$ cat src/rtl/mlp_pkg.sv
// rtl/mlp_pkg.sv - shared state encoding and lane geometry for the dot-product sequencer
package mlp_pkg;

    localparam int LANE_W = 8;
    localparam int LANES  = 4;

    typedef enum logic [1:0] {
        S_IDLE = 2'd0,
        S_RUN  = 2'd1,
        S_DONE = 2'd2
    } state_t;

endpackage

$ cat src/rtl/mac4_chain.sv
// rtl/mac4_chain.sv - combinational 4-lane signed int8 multiply-accumulate chain
module mac4_chain
    import mlp_pkg::*;
#(
    parameter int WIDTH_SUM = 32,
    parameter int WIDTH_A   = 32,
    parameter int WIDTH_B   = 32
) (
    input  logic [WIDTH_SUM-1:0] sum_in,
    input  logic [WIDTH_A-1:0]   a,
    input  logic [WIDTH_B-1:0]   b,
    output logic [WIDTH_SUM-1:0] sum_out
);

    logic        [WIDTH_SUM-1:0] sum_tmp;
    logic signed [2*LANE_W-1:0]  prod;

    // Four cascaded stages: each adds one sign-extended lane product to the running sum
    always_comb begin
        sum_tmp = sum_in;
        prod    = '0;
        for (int i = 0; i < LANES; i++) begin
            prod    = (2*LANE_W)'($signed(a[i*LANE_W +: LANE_W]))
                    * (2*LANE_W)'($signed(b[i*LANE_W +: LANE_W]));
            sum_tmp = sum_tmp + WIDTH_SUM'(prod);
        end
        sum_out = sum_tmp;
    end

endmodule

$ cat src/rtl/mlp_dot_sequencer.sv
// rtl/mlp_dot_sequencer.sv - sequences an N-word int8 dot product with bias and optional ReLU
module mlp_dot_sequencer
    import mlp_pkg::*;
#(
    parameter int WIDTH_SUM = 32,
    parameter int WIDTH_A   = 32,
    parameter int WIDTH_B   = 32,
    parameter int LEN_W     = 16
) (
    input  logic                 clk,
    input  logic                 rst,
    input  logic                 start,
    input  logic [LEN_W-1:0]     len,
    input  logic [WIDTH_SUM-1:0] bias,
    input  logic                 relu_en,
    input  logic                 in_valid,
    output logic                 in_ready,
    input  logic [WIDTH_A-1:0]   in_a,
    input  logic [WIDTH_B-1:0]   in_b,
    output logic                 out_valid,
    input  logic                 out_ready,
    output logic [WIDTH_SUM-1:0] out_data,
    output logic                 busy
);

    state_t               state;
    logic [WIDTH_SUM-1:0] acc;
    logic [LEN_W-1:0]     cnt;
    logic                 relu_q;
    logic [WIDTH_SUM-1:0] chain_sum;

    function automatic logic [WIDTH_SUM-1:0] relu_sel(input logic [WIDTH_SUM-1:0] v,
                                                      input logic en);
        return (en && v[WIDTH_SUM-1]) ? '0 : v;
    endfunction

    mac4_chain #(
        .WIDTH_SUM (WIDTH_SUM),
        .WIDTH_A   (WIDTH_A),
        .WIDTH_B   (WIDTH_B)
    ) u_chain (
        .sum_in  (acc),
        .a       (in_a),
        .b       (in_b),
        .sum_out (chain_sum)
    );

    // Job FSM; the result register is loaded with the final sum so out_* never sees in_* combinationally
    always_ff @(posedge clk) begin
        if (rst) begin
            state     <= S_IDLE;
            acc       <= '0;
            cnt       <= '0;
            relu_q    <= 1'b0;
            in_ready  <= 1'b0;
            out_valid <= 1'b0;
            out_data  <= '0;
            busy      <= 1'b0;
        end else begin
            case (state)
                S_IDLE: begin
                    if (start) begin
                        acc    <= bias;
                        cnt    <= len;
                        relu_q <= relu_en;
                        busy   <= 1'b1;
                        if (len != '0) begin
                            state    <= S_RUN;
                            in_ready <= 1'b1;
                        end else begin
                            state     <= S_DONE;
                            out_valid <= 1'b1;
                            out_data  <= relu_sel(bias, relu_en);
                        end
                    end
                end
                S_RUN: begin
                    if (in_valid && in_ready) begin
                        acc <= chain_sum;
                        cnt <= cnt - LEN_W'(1);
                        if (cnt == LEN_W'(1)) begin
                            state     <= S_DONE;
                            in_ready  <= 1'b0;
                            out_valid <= 1'b1;
                            out_data  <= relu_sel(chain_sum, relu_q);
                        end
                    end
                end
                S_DONE: begin
                    if (out_ready) begin
                        state     <= S_IDLE;
                        out_valid <= 1'b0;
                        busy      <= 1'b0;
                    end
                end
                default: begin
                    state     <= S_IDLE;
                    in_ready  <= 1'b0;
                    out_valid <= 1'b0;
                    busy      <= 1'b0;
                end
            endcase
        end
    end

endmodule

$ cat config.mk
export PLATFORM = asap7
export DESIGN_NAME = mlp_dot_sequencer
export DESIGN_NICKNAME = d
export VERILOG_FILES = /design/src/rtl/mlp_pkg.sv /design/src/rtl/mac4_chain.sv /design/src/rtl/mlp_dot_sequencer.sv
export SDC_FILE = /design/constraint.sdc
export NUM_CORES = 1
export LEC_CHECK = 0
export BUFFER_PORTS_ARGS = -buffer_cell BUFx2_ASAP7_75t_R
export CAP_MARGIN = 15
export CELL_PAD_IN_SITES_DETAIL_PLACEMENT = 0
export CELL_PAD_IN_SITES_GLOBAL_PLACEMENT = 1
export CORE_MARGIN = 1
export CORE_UTILIZATION = 34
export CORNER = TC
export DETAILED_ROUTE_END_ITERATION = 6
export PLACE_DENSITY = 0.66
export SETUP_SLACK_MARGIN = 30.0
export SLEW_MARGIN = 30
export SYNTH_ARGS = -nofsm -noshare
export SYNTH_HDL_FRONTEND = slang
export SYNTH_SLANG_ARGS = --single-unit
$ cat constraint.sdc
# times in ps, capacitances in fF
create_clock -name clk -period 1935 [get_ports clk]
set_input_delay 387 -clock clk [delete_from_list [all_inputs] [get_ports clk]]
set_output_delay 387 -clock clk [all_outputs]
set_load 2 [all_outputs]
# Yosys cells after proc, flatten, opt, wreduce, memory -nomap -nowiden
# Index checks and enable logic that the tools add are counted.
dict set report op_classes {
  muxes 32
  n_bitwise 2
  mul 4
  shifts 0
  n_reduce_logical 13
  div_mod_pow 0
  n_eq_ne 9
  addsub 5
  order_cmp 0
}
# op n
set op_table {}
lappend op_table {{two-way mux 32 bit} 8}
lappend op_table {{adder 32 bit} 4}
lappend op_table {{one-hot mux 32 bit (2 select lines)} 2}
lappend op_table {{multiplier 8 x 8 -> 16 bit} 4}
lappend op_table {{two-way mux 16 bit} 2}
lappend op_table {{one-hot mux 16 bit (2 select lines)} 1}
lappend op_table {{equality test 16 x 1 -> 1 bit, second input constant} 1}
lappend op_table {{nonzero test 16 bit} 1}
lappend op_table {{subtractor 16 x 1 -> 16 bit, second input constant} 1}
lappend op_table {{AND reduction 5 bit} 3}
lappend op_table {{!= test 2 bit, second input constant} 6}
lappend op_table {{two-way mux 1 bit} 10}
lappend op_table {{two-way mux 2 bit} 5}
lappend op_table {{one-hot mux 1 bit (3 select lines)} 3}
lappend op_table {{one-hot mux 2 bit (3 select lines)} 1}
lappend op_table {{AND reduction 3 bit} 2}
lappend op_table {{AND reduction 4 bit} 1}
lappend op_table {{logical AND 1 bit} 3}
lappend op_table {{equality test 2 x 1 -> 1 bit, second input constant} 1}
lappend op_table {{equality test 2 bit, second input constant} 1}
lappend op_table {{zero test 2 bit} 1}
lappend op_table {{inverter 1 bit} 2}
lappend op_table {{AND reduction 2 bit} 1}
lappend op_table {{nonzero test 2 bit} 1}
dict set report word_totals {
  mem_bits_ro 0
  inputBits 118
  ff_bits 86
  latchBits 0
  mem_count 0
  ramBits 0
}

# Depth between registers and ports, before layout
# Gate-level depths: netlist (run 1).
dict set report logic_depth {
  depth_word 10
  mapped_depth 40
  depth_no_buf 37
}

# Hierarchy
# Synthesis (run 1) repeated with hierarchy kept, for this count alone.
dict set report unflattened {
  cells_unflattened 2180
  area_unflattened_um2 253.925
}
# module instances area_per_inst_um2 cells_each
set modules_own_cells {}
lappend modules_own_cells {mac4_chain 1 182.250 1639}
lappend modules_own_cells {mlp_dot_sequencer 1 71.675 541}

# Worst setup path after synthesis (run 1)
# Ideal clock, no wire load.
dict set report synth_path {
  path_type {input-to-reg}
  startpoint {input port in_b[16]}
  endpoint {register out_data[10]}
  arrival_ps 1687.0
  cell_stages 39
  path_slack_ps 241.2
  path_buffers 4
  path_cell_list {BUFx2 > BUFx2 > AND4x1 > FAx1 > XOR2x2 > FAx1 > NOR2x1 > FAx1 > INVx1 > FAx1 > MAJx2 > MAJx2 > MAJx2 > MAJx2 > MAJx2 > MAJx2 > MAJx2 > MAJx2 > [... 3 more ...] > BUFx2 > XNOR2x2 > FAx1 > INVx1 > FAx1 > OR2x2 > MAJx2 > MAJx2 > MAJx2 > OA21x2 > OA211x2 > AO21x1 > AO31x2 > AND3x2 > OR3x2 > AO21x2 > BUFx6f > OA211x2}
}
dict set report synth_via {
  elab_chain_len 8
}
# item line
set synth_rtl {}
lappend synth_rtl {{from (decl)} mlp_dot_sequencer.sv:19} ;# input logic [WIDTH_B-1:0] in_b,
lappend synth_rtl {{multiplier 8 x 8 -> 16 bit *} mac4_chain.sv:24} ;# * (2*LANE_W)'($signed(b[i*LANE_W +: LANE_W]));
lappend synth_rtl {{adder 32 bit * (2 in a row)} mac4_chain.sv:25} ;# sum_tmp = sum_tmp + WIDTH_SUM'(prod);
lappend synth_rtl {{logical AND 1 bit} mlp_dot_sequencer.sv:34} ;# return (en && v[WIDTH_SUM-1]) ? '0 : v;
lappend synth_rtl {{two-way mux 32 bit *} mlp_dot_sequencer.sv:34}
lappend synth_rtl {{two-way mux 32 bit *} mlp_dot_sequencer.sv:81} ;# if (cnt == LEN_W'(1)) begin
lappend synth_rtl {{two-way mux 32 bit *} mlp_dot_sequencer.sv:78} ;# if (in_valid && in_ready) begin
lappend synth_rtl {{one-hot mux 32 bit (2 select lines) *} mlp_dot_sequencer.sv:60} ;# case (state)
lappend synth_rtl {{to (signal assigned)} mlp_dot_sequencer.sv:73} ;# out_data <= relu_sel(bias, relu_en);
lappend synth_rtl {{to (signal assigned)} mlp_dot_sequencer.sv:85} ;# out_data <= relu_sel(chain_sum, relu_q);
lappend synth_rtl {{to (decl)} mlp_dot_sequencer.sv:22} ;# output logic [WIDTH_SUM-1:0] out_data,
# Mark *: on every way between the ends. The rest lies on a longest branch, timed or not. The select of a mux whose other input is x is not followed.
# A chain may end at the register's enable or synchronous reset.

# Worst setup path in the final report (run 1)
# Same ends and word-level chain as after synthesis.

==> reports/summary.txt, run 1 <==
CTS Sinks -> 86
Largest net degree at the start of global routing -> 84
Final setup violation count -> 0
Buf/Inv on CP -> 4
CTS H-Tree Depth -> 3
CP max FO -> 19
Maximum clock insertion buffer count -> 2
Hold Vio Cnt, Final -> 0
WS Path Type -> in -> reg
DRT M2 WL -> 2320 um
Routed vias -> 17400
Clock transition at path regs -> 20 ps
Final instance area -> 266 um^2
Die Span X -> 29.3 um
Sum of routed wire length over all layers -> 5580 um
DR WL/cell -> 2.23 um
Buffers on Ports -> 152
F_max -> 589 MHz
Reg2Reg Depth -> 31
Root buffer cell -> BUFx8
Initial core utilization -> 34.4%
Ant diodes -> 0
Flip-flop and latch area -> 25.1 um^2
Yosys cell types -> 48
CP startpoint kind -> input port
Synth top cells by count -> INVx1, FAx1, AND2x2
CP max stage cell -> FAx1
Post-cts sizing count -> 0
Ranking of synthesized cells by area -> FAx1, XNOR2x2, DFFHQNx1
Post-synthesis adder-cell area fraction -> 25.9%
Most used cell, CP -> MAJx2
RSZ-0062 raised after global routing -> false
CP delay by family, top -> adder cells
Yosys top cell by area -> FAx1
Hold depth -> 1
CP Data Required Time -> 1985 ps
Post-synth top area share -> 21.4%
DPL Wire Length -> 4660 um
Yosys warns -> 1
Post-CTS setup buffer count -> 0
Syn_nets -> 2577
Synth async-reset ratio -> 0%
Max-Cap Viols -> 0
DR vias/cell -> 6.93
Drt first pass iters -> 4
Vias in the first global route -> 16900
Total Nets Final -> 2630
Cell area after synthesis -> 253 um^2
Area grow syn2layout -> 5.17%
Post-synthesis simple-gate area fraction -> 21.6%
M3 Routed Length -> 2790 um
RD Place Congestion -> 0.575
Global-route wire length before repair -> 8910 um
Post-synthesis compound-gate area fraction -> 16.9%
#FFs+latches synth -> 86
CTS tree -> built
Main synth FF type -> DFFHQNx1
Antenna-violating nets left -> 0
Critical path depth in cells -> 37
DR iter-0 viols -> 404
Syn Area/Cell -> 0.115 um^2
Worst-margin pin slew -> 210 ps
Count leader, synth -> INVx1
Die area -> 857 um^2
Status -> complete, no violations
Share of cells above drive strength 1 -> 41.2%
Post-Route Setup TNS -> 0 ps
Setup crit end kind -> flop
Final min period -> 1699 ps
Crit path DAT -> 1749 ps
Largest family of logic cells by synthesized area -> adder cells
Hold Path Class -> reg -> reg
Sequential area share after synthesis -> 9.91%
Clock latency on the worst-skew pair -> 57 ps
Hold buffer count at cts -> 0
Aggregate global-route resource usage -> 7.90%
Multi-input gate area -> 201 um^2
Fill count -> 3714
Placed cell areas -> 263 um^2
Final period util -> 87.8%
Core Footprint -> 735 um^2
Relative slew margins -> 34.3%
Routed wl M4 -> 308 um
Number of CTS-inserted buffers -> 9
Post-Synthesis Cells -> 2194
Max-slew violations -> 0
Largest stage delay, worst path -> 80 ps
Die height -> 29.3 um
Clock Skew -> 4.49 ps
Row count -> 100
Io pins -> 153
XOR/XNOR Fraction of Synth Area -> 14.9%
GRT overflow -> 0
Residual DRC count -> 0
==> worst reg2reg max path, delay by kind of cell, from the launching register on <==
kind	cells	stage delay [ps]
simple gates	2	69
fa+ha+maj	12	436
buf+inv	8	145
flops	1	68
compound gates	9	274
==> final cells by class <==
cell class	count	area share [%]
multi-input combinational	1569	75.3
sequential	86	9.42
inverter	419	6.91
timing repair buffer	162	4.68
tap	251	2.75
clock buffer	11	0.712
clock inverter	5	0.186
==> worst paths after layout <==
check,startpoint,to,slack [ps]
worst min register to register,acc[30],acc[30],64
worst max-delay path,in_b[16],out_data[10],236
worst min-delay path,acc[30],acc[30],64
worst max register to register,acc[1],out_data[1],939
==> flip-flops by register name (all words and copies together) (netlist names) <==
name       cells
out_data      32
busy           1
in_ready       1
out_valid      1
acc           32
state          2
relu_q         1
cnt           16
==> cells by family after synthesis <==
| group | count (synthesis) |
|---|---|
| AO/OA/AOI/OAI | 372 |
| XOR/XNOR | 234 |
| adder cells (fa/ha/maj) | 353 |
| buffers and inverters | 539 |
| flip-flops | 86 |
| AND/OR/NAND/NOR | 610 |
==> metrics by stage <==
step | instances | hold WS [ps] | worst slack (ps) | util [%]
floorplan | 2194 | 58.9 | 241 | -
global placement | 2483 | 61.7 | 199 | 35.8
detailed placement | 2485 | 61.2 | 183 | 35.9
CTS | 2501 | 63.3 | 241 | 36.2
global route | 2503 | 68.2 | 191 | 36.2
finish | 2503 | 64.4 | 236 | 36.2
==> routing by layer <==
layer	GRT usage [%]	share of wire, %	vias to the layer above
M6	0	0	0
M5	1.59	2.9	0
M7	0	0	-
M1	-	-	6430
M2	19.3	42	10200
M3	16.2	50	677
M4	1.17	5.5	95
==> cells in the final DEF, fill, tap and decap left out, types with 13 or more instances in the layout <==
cell type / count
OR3x1: 29
AND3x1: 46
INVx1: 417
AO21x1: 105
XNOR2x2: 172
AND2x2: 252
XOR2x2: 58
BUFx2: 152
OA21x2: 55
FAx1: 265
OA211x2: 61
MAJx2: 88
OAI21x1: 15
DFFHQNx1: 86
OR2x2: 36
AOI21x1: 64
AND4x1: 36
AOI211x1: 13
NOR2x1: 59
NAND2x1: 131
Power of run 1 is not shown: default switching activity piles up to over one toggle a cycle in this logic, so the estimate is an artifact.
==> run 2: changes to the inputs <==
--- a/config.mk
+++ b/config.mk
@@ -18,4 +18,6 @@
 export SLEW_MARGIN = 30
 export SYNTH_ARGS = -nofsm -noshare
 export SYNTH_HDL_FRONTEND = slang
+export SYNTH_HIERARCHICAL = 1
+export SYNTH_MINIMUM_KEEP_SIZE = 0
 export SYNTH_SLANG_ARGS = --single-unit
==> reports/summary.txt, run 2 <==
CP Data Required Time -> 1973 ps (-12 ps)
Clock Skew -> 4.80 ps (+0.317 ps)
Max-slew violations -> 0 (unchanged)
Clock transition at path regs -> 18 ps (-3 ps)
Yosys warns -> 33 (+32)
CTS tree -> built
Largest net degree at the start of global routing -> 53 (-37%)
DR iter-0 viols -> 366 (-9.4%)
Residual DRC count -> 0 (unchanged)
Core Footprint -> 736 um^2 (+0.20%)
Post-synth top area share -> 23.2% (+1.8 points)
Sum of routed wire length over all layers -> 5630 um (+0.90%)
CTS H-Tree Depth -> 3 (unchanged)
Max-Cap Viols -> 0 (unchanged)
Total Nets Final -> 2641 (+0.42%)
Share of cells above drive strength 1 -> 38.3% (-2.9 points)
CP startpoint kind -> input port
DR WL/cell -> 2.26 um (+1.4%)
CP max FO -> 31 (+12)
Biggest registers after layout -> acc (32), out_data (32), cnt (16)
Hold Path Class -> reg -> reg
Relative slew margins -> 38.4% (+4.1 points)
Root buffer cell -> BUFx8
Yosys cell types -> 44 (-8.3%)
Count leader, synth -> INVx1
Leading cell types in the layout, fill and taps excluded -> INVx1, FAx1, AND2x2
Post-CTS setup buffer count -> 0 (unchanged)
Syn_nets -> 2586 (+0.35%)
Antenna-violating nets left -> 0 (unchanged)
Status -> complete, no violations
DRT M2 WL -> 2240 um (-3.2%)
DPL Wire Length -> 4670 um (+0.33%)
DR vias/cell -> 6.97 (+0.46%)
Synth top cells by count -> INVx1, FAx1, AND2x2
Setup crit end kind -> flop
Multi-input gate area -> 197 um^2 (-1.8%)
Synth async-reset ratio -> 0% (unchanged)
Post-Synthesis Cells -> 2180 (-0.64%)
WS Path Type -> in -> reg
Final period util -> 90.2% (+2.4 points)
Commonest non-fill, non-tap cell in the layout -> INVx1
Ant diodes -> 0 (unchanged)
Post-cts sizing count -> 0 (unchanged)
Flip-flop and latch area -> 25.1 um^2 (unchanged)
Cell area after synthesis -> 254 um^2 (+0.33%)
Ranking of synthesized cells by area -> FAx1, DFFHQNx1, INVx1
Largest stage delay, worst path -> 90 ps (+9 ps)
Drt first pass iters -> 4 (unchanged)
CTS Sinks -> 86 (unchanged)
Syn Area/Cell -> 0.116 um^2 (+0.98%)
Vias in the first global route -> 16700 (-1.3%)
R2R setup slack -> 752 ps (-187 ps)
GRT overflow -> 0 (unchanged)
#FFs+latches synth -> 86 (unchanged)
Final setup violation count -> 0 (unchanged)
Number of CTS-inserted buffers -> 9 (unchanged)
Io pins -> 153 (unchanged)
Hold buffer count at cts -> 0 (unchanged)
Final min period -> 1745 ps (+46.5 ps)
RSZ-0062 raised after global routing -> false
Hold Vio Cnt, Final -> 0 (unchanged)
Row count -> 100 (unchanged)
Sequential area share after synthesis -> 9.88% (-0.033 points)
Buffers on Ports -> 152 (unchanged)
Die area -> 860 um^2 (+0.31%)
Area grow syn2layout -> 5.40%
Most used cell, CP -> MAJx2
Die height -> 29.3 um (+0.16%)
Crit path DAT -> 1783 ps (+34 ps)
Routed wl M4 -> 324 um (+5.2%)
Hold_ws -> 59.7 ps (-4.75 ps)
Clock latency on the worst-skew pair -> 58 ps (about the same)
Post-Route Setup TNS -> 0 ps (unchanged)
Routed vias -> 17400 (-0.017%)
Global-route wire length before repair -> 8970 um (+0.64%)
Main synth FF type -> DFFHQNx1
F_max -> 573 MHz (-2.7%)
Initial core utilization -> 34.5% (+0.047 points)
M3 Routed Length -> 2870 um (+2.6%)
RD Place Congestion -> 0.563 (-2.0%)
Worst-margin pin slew -> 197 ps (-13.1 ps)
Fill count -> 3678 (-0.97%)
Yosys top cell by area -> FAx1
Die Span X -> 29.3 um (+0.16%)
Aggregate global-route resource usage -> 7.98% (+0.081 points)
Maximum clock insertion buffer count -> 2 (unchanged)
CP max stage cell -> OA21x2
run 2: area by class of cell:
class                   instances  area share (%)
multi-input cells            1459            73.6
flip-flops and latches         86            9.37
inverters                     512            8.37
repair buffers                167            4.75
well taps                     251            2.73
clock buffers                  13            1.04
clock inverters                 3           0.191
run 2: metal layers:
| layer | part of all wire (%) | GRT usage, % | vias up |
|---|---|---|---|
| M7 | 0 | 0 | - |
| M5 | 3.5 | 1.78 | 0 |
| M6 | 0 | 0 | 0 |
| M1 | - | - | 6273 |
| M4 | 5.8 | 1.24 | 102 |
| M2 | 40 | 19.1 | 10200 |
| M3 | 51 | 16.6 | 750 |
run 2: kinds of logic after synthesis:
kind of cell               Yosys count  synth area share, %
AOI/OAI and AO/OA                  278                 15.4
xor gates and xnor gates           217                 13.8
adders and majority gates          365                 27.1
buffers and inverters              635                 12.6
DFF                                 86                 9.88
and+or+nand+nor                    599                 21.2
run 2: stage by stage:
stage	area (um^2)	instances	util, %	setup WS [ps]
6_report	268	2491	36.4	190
5_1_grt	268	2491	36.4	128
4_1_cts	267	2489	36.3	191
3_5_place_dp	264	2473	35.8	138
3_3_place_gp	264	2473	35.8	158
2_1_floorplan	254	2180	-	202
run 2: worst max-delay path: cells and delay by family:
family / cells / cell delay [ps]
AOI/OAI and AO/OA: 6 / 241
xor gates and xnor gates: 4 / 170
adders and majority gates: 15 / 622
buffers and inverters: 6 / 154
and+or+nand+nor: 8 / 188
run 2: final timing paths:
| kind | start | depth (start not counted) | endpoint |
|---|---|---|---|
| min | acc[31] | 1 | acc[31] |
| min reg2reg | acc[31] | 1 | acc[31] |
| max reg2reg | acc[1] | 40 | out_data[11] |
| max | in_b[24] | 39 | out_data[11] |
Power of run 2 is left out for the same reason.
==> run 3: changes to the inputs <==
--- a/config.mk
+++ b/config.mk
@@ -9,6 +9,7 @@
 export CAP_MARGIN = 15
 export CELL_PAD_IN_SITES_DETAIL_PLACEMENT = 0
 export CELL_PAD_IN_SITES_GLOBAL_PLACEMENT = 1
+export CORE_ASPECT_RATIO = 1.1
 export CORE_MARGIN = 1
 export CORE_UTILIZATION = 34
 export CORNER = TC
==> reports/summary.txt, run 3 (synthesis gave the netlist of run 2 again) <==
DR vias/cell -> 6.90 (-0.89%)
Crit path DAT -> 1798 ps (+15 ps)
CP startpoint kind -> input port
Post-Route Setup TNS -> 0 ps (unchanged)
Residual DRC count -> 0 (unchanged)
Buffers on Ports -> 152 (unchanged)
F_max -> 569 MHz (-0.68%)
Aggregate global-route resource usage -> 7.98% (about the same)
GRT overflow -> 0 (unchanged)
Antenna-violating nets left -> 0 (unchanged)
Die area -> 860 um^2 (about the same)
Area grow syn2layout -> 5.56%
Maximum clock insertion buffer count -> 2 (unchanged)
Die Span X -> 28.1 um (-4.3%)
CTS Sinks -> 86 (unchanged)
Hold Path Class -> reg -> reg
Final period util -> 90.8% (+0.62 points)
Hold buffer count at cts -> 0 (unchanged)
DPL Wire Length -> 4680 um (+0.17%)
DR WL/cell -> 2.25 um (-0.46%)
CP Data Required Time -> 1975 ps (+3 ps)
CTS H-Tree Depth -> 3 (unchanged)
Clock latency on the worst-skew pair -> 58 ps (about the same)
R2R setup slack -> 763 ps (+11 ps)
Drt first pass iters -> 4 (unchanged)
Row count -> 105 (+5.0%)
Core Footprint -> 738 um^2 (+0.22%)
WS Path Type -> in -> reg
Ant diodes -> 0 (unchanged)
RD Place Congestion -> 0.559 (-0.71%)
Initial core utilization -> 34.4% (-0.075 points)
Worst-margin pin slew -> 187 ps (-10.5 ps)
Largest stage delay, worst path -> 89 ps (about the same)
Die height -> 30.7 um (+4.5%)
Status -> complete, no violations
Clock Skew -> 5.07 ps (+0.265 ps)
Max-slew violations -> 0 (unchanged)
Clock transition at path regs -> 20 ps (+2 ps)
Leading cell types in the layout, fill and taps excluded -> INVx1, FAx1, AND2x2
Sum of routed wire length over all layers -> 5630 um (about the same)
Root buffer cell -> BUFx8
Largest net degree at the start of global routing -> 53 (unchanged)
Global-route wire length before repair -> 8940 um (-0.39%)
CTS tree -> built
Number of CTS-inserted buffers -> 9 (unchanged)
Share of cells above drive strength 1 -> 38.3% (unchanged)
Routed vias -> 17300 (-0.41%)
Io pins -> 153 (unchanged)
Commonest non-fill, non-tap cell in the layout -> INVx1
Total Nets Final -> 2641 (unchanged)
Final min period -> 1757 ps (+12.0 ps)
DR iter-0 viols -> 399 (+9.0%)
Hold Vio Cnt, Final -> 0 (unchanged)
Final setup violation count -> 0 (unchanged)
Setup crit end kind -> flop
Max-Cap Viols -> 0 (unchanged)
CP max stage cell -> FAx1
CP max FO -> 31 (unchanged)
Biggest registers after layout -> acc (32), out_data (32), cnt (16)
RSZ-0062 raised after global routing -> false
Vias in the first global route -> 16900 (+1.4%)
Post-CTS setup buffer count -> 0 (unchanged)
Post-cts sizing count -> 0 (unchanged)
Relative slew margins -> 41.6% (+3.3 points)
run 3: changes by cell type in the layout (fill, tap and decap cells not counted):
| cell | change |
|---|---|
| INVx5 | +1 |
| BUFx24 | -1 |
| BUFx12 | -1 |
| BUFx10 | -1 |
| BUFx4f | -1 |
| CKINVDCx10 | +1 |
| BUFx12f | +1 |
| CKINVDCx5p33 | +1 |
run 3: layout make-up:
type | instances | area [um^2]
multi-input cells | 1459 | 197
fillers | 3747 | 470
well taps | 263 | 7.67
clock buffers | 10 | 2.01
inverters | 512 | 22.4
repair buffers | 167 | 12.7
flip-flops and latches | 86 | 25.1
clock inverters | 6 | 1.28
run 3: worst max-delay path: cells and delay by family:
family                   cells  cell delay, ps
AO/OA/AOI/OAI                7             253
XOR/XNOR                     4             172
adder cells (fa/ha/maj)     14             570
buffers and inverters        6             168
AND/OR/NAND/NOR              7             223
run 3: per-layer routing:
layer / routed length [um] / GRT usage, % / part of all wire [%] / vias to the layer above
M1: - / - / - / 6276
M2: 2110 / 18.2 / 38 / 10100
M3: 2970 / 17.3 / 53 / 788
M4: 385 / 1.38 / 6.8 / 108
M5: 157 / 1.59 / 2.8 / 0
M6: 0 / 0 / 0 / 0
M7: 0 / 0 / 0 / -
run 3: metrics by stage:
stage | area, um^2 | setup slack (ps) | utilization [%] | cells | hold WS (ps)
after floorplan | 254 | 202 | - | 2180 | 56.4
after global placement | 264 | 135 | 35.8 | 2485 | 61.6
after detailed placement | 264 | 126 | 35.8 | 2485 | 61.4
after CTS | 268 | 181 | 36.3 | 2501 | 62.1
after global routing | 268 | 116 | 36.3 | 2503 | 63.6
final | 268 | 178 | 36.3 | 2503 | 62.1
run 3: path summary, 6_finish.rpt:
| kind | start | to | cells past startpoint |
|---|---|---|---|
| worst max-delay path | in_b[16] | out_data[30] | 38 |
| worst min-delay path | out_data[17] | out_data[17] | 1 |
| worst max register to register | acc[1] | out_data[30] | 40 |
| worst min register to register | out_data[17] | out_data[17] | 1 |
Power of run 3 is left out for the same reason.
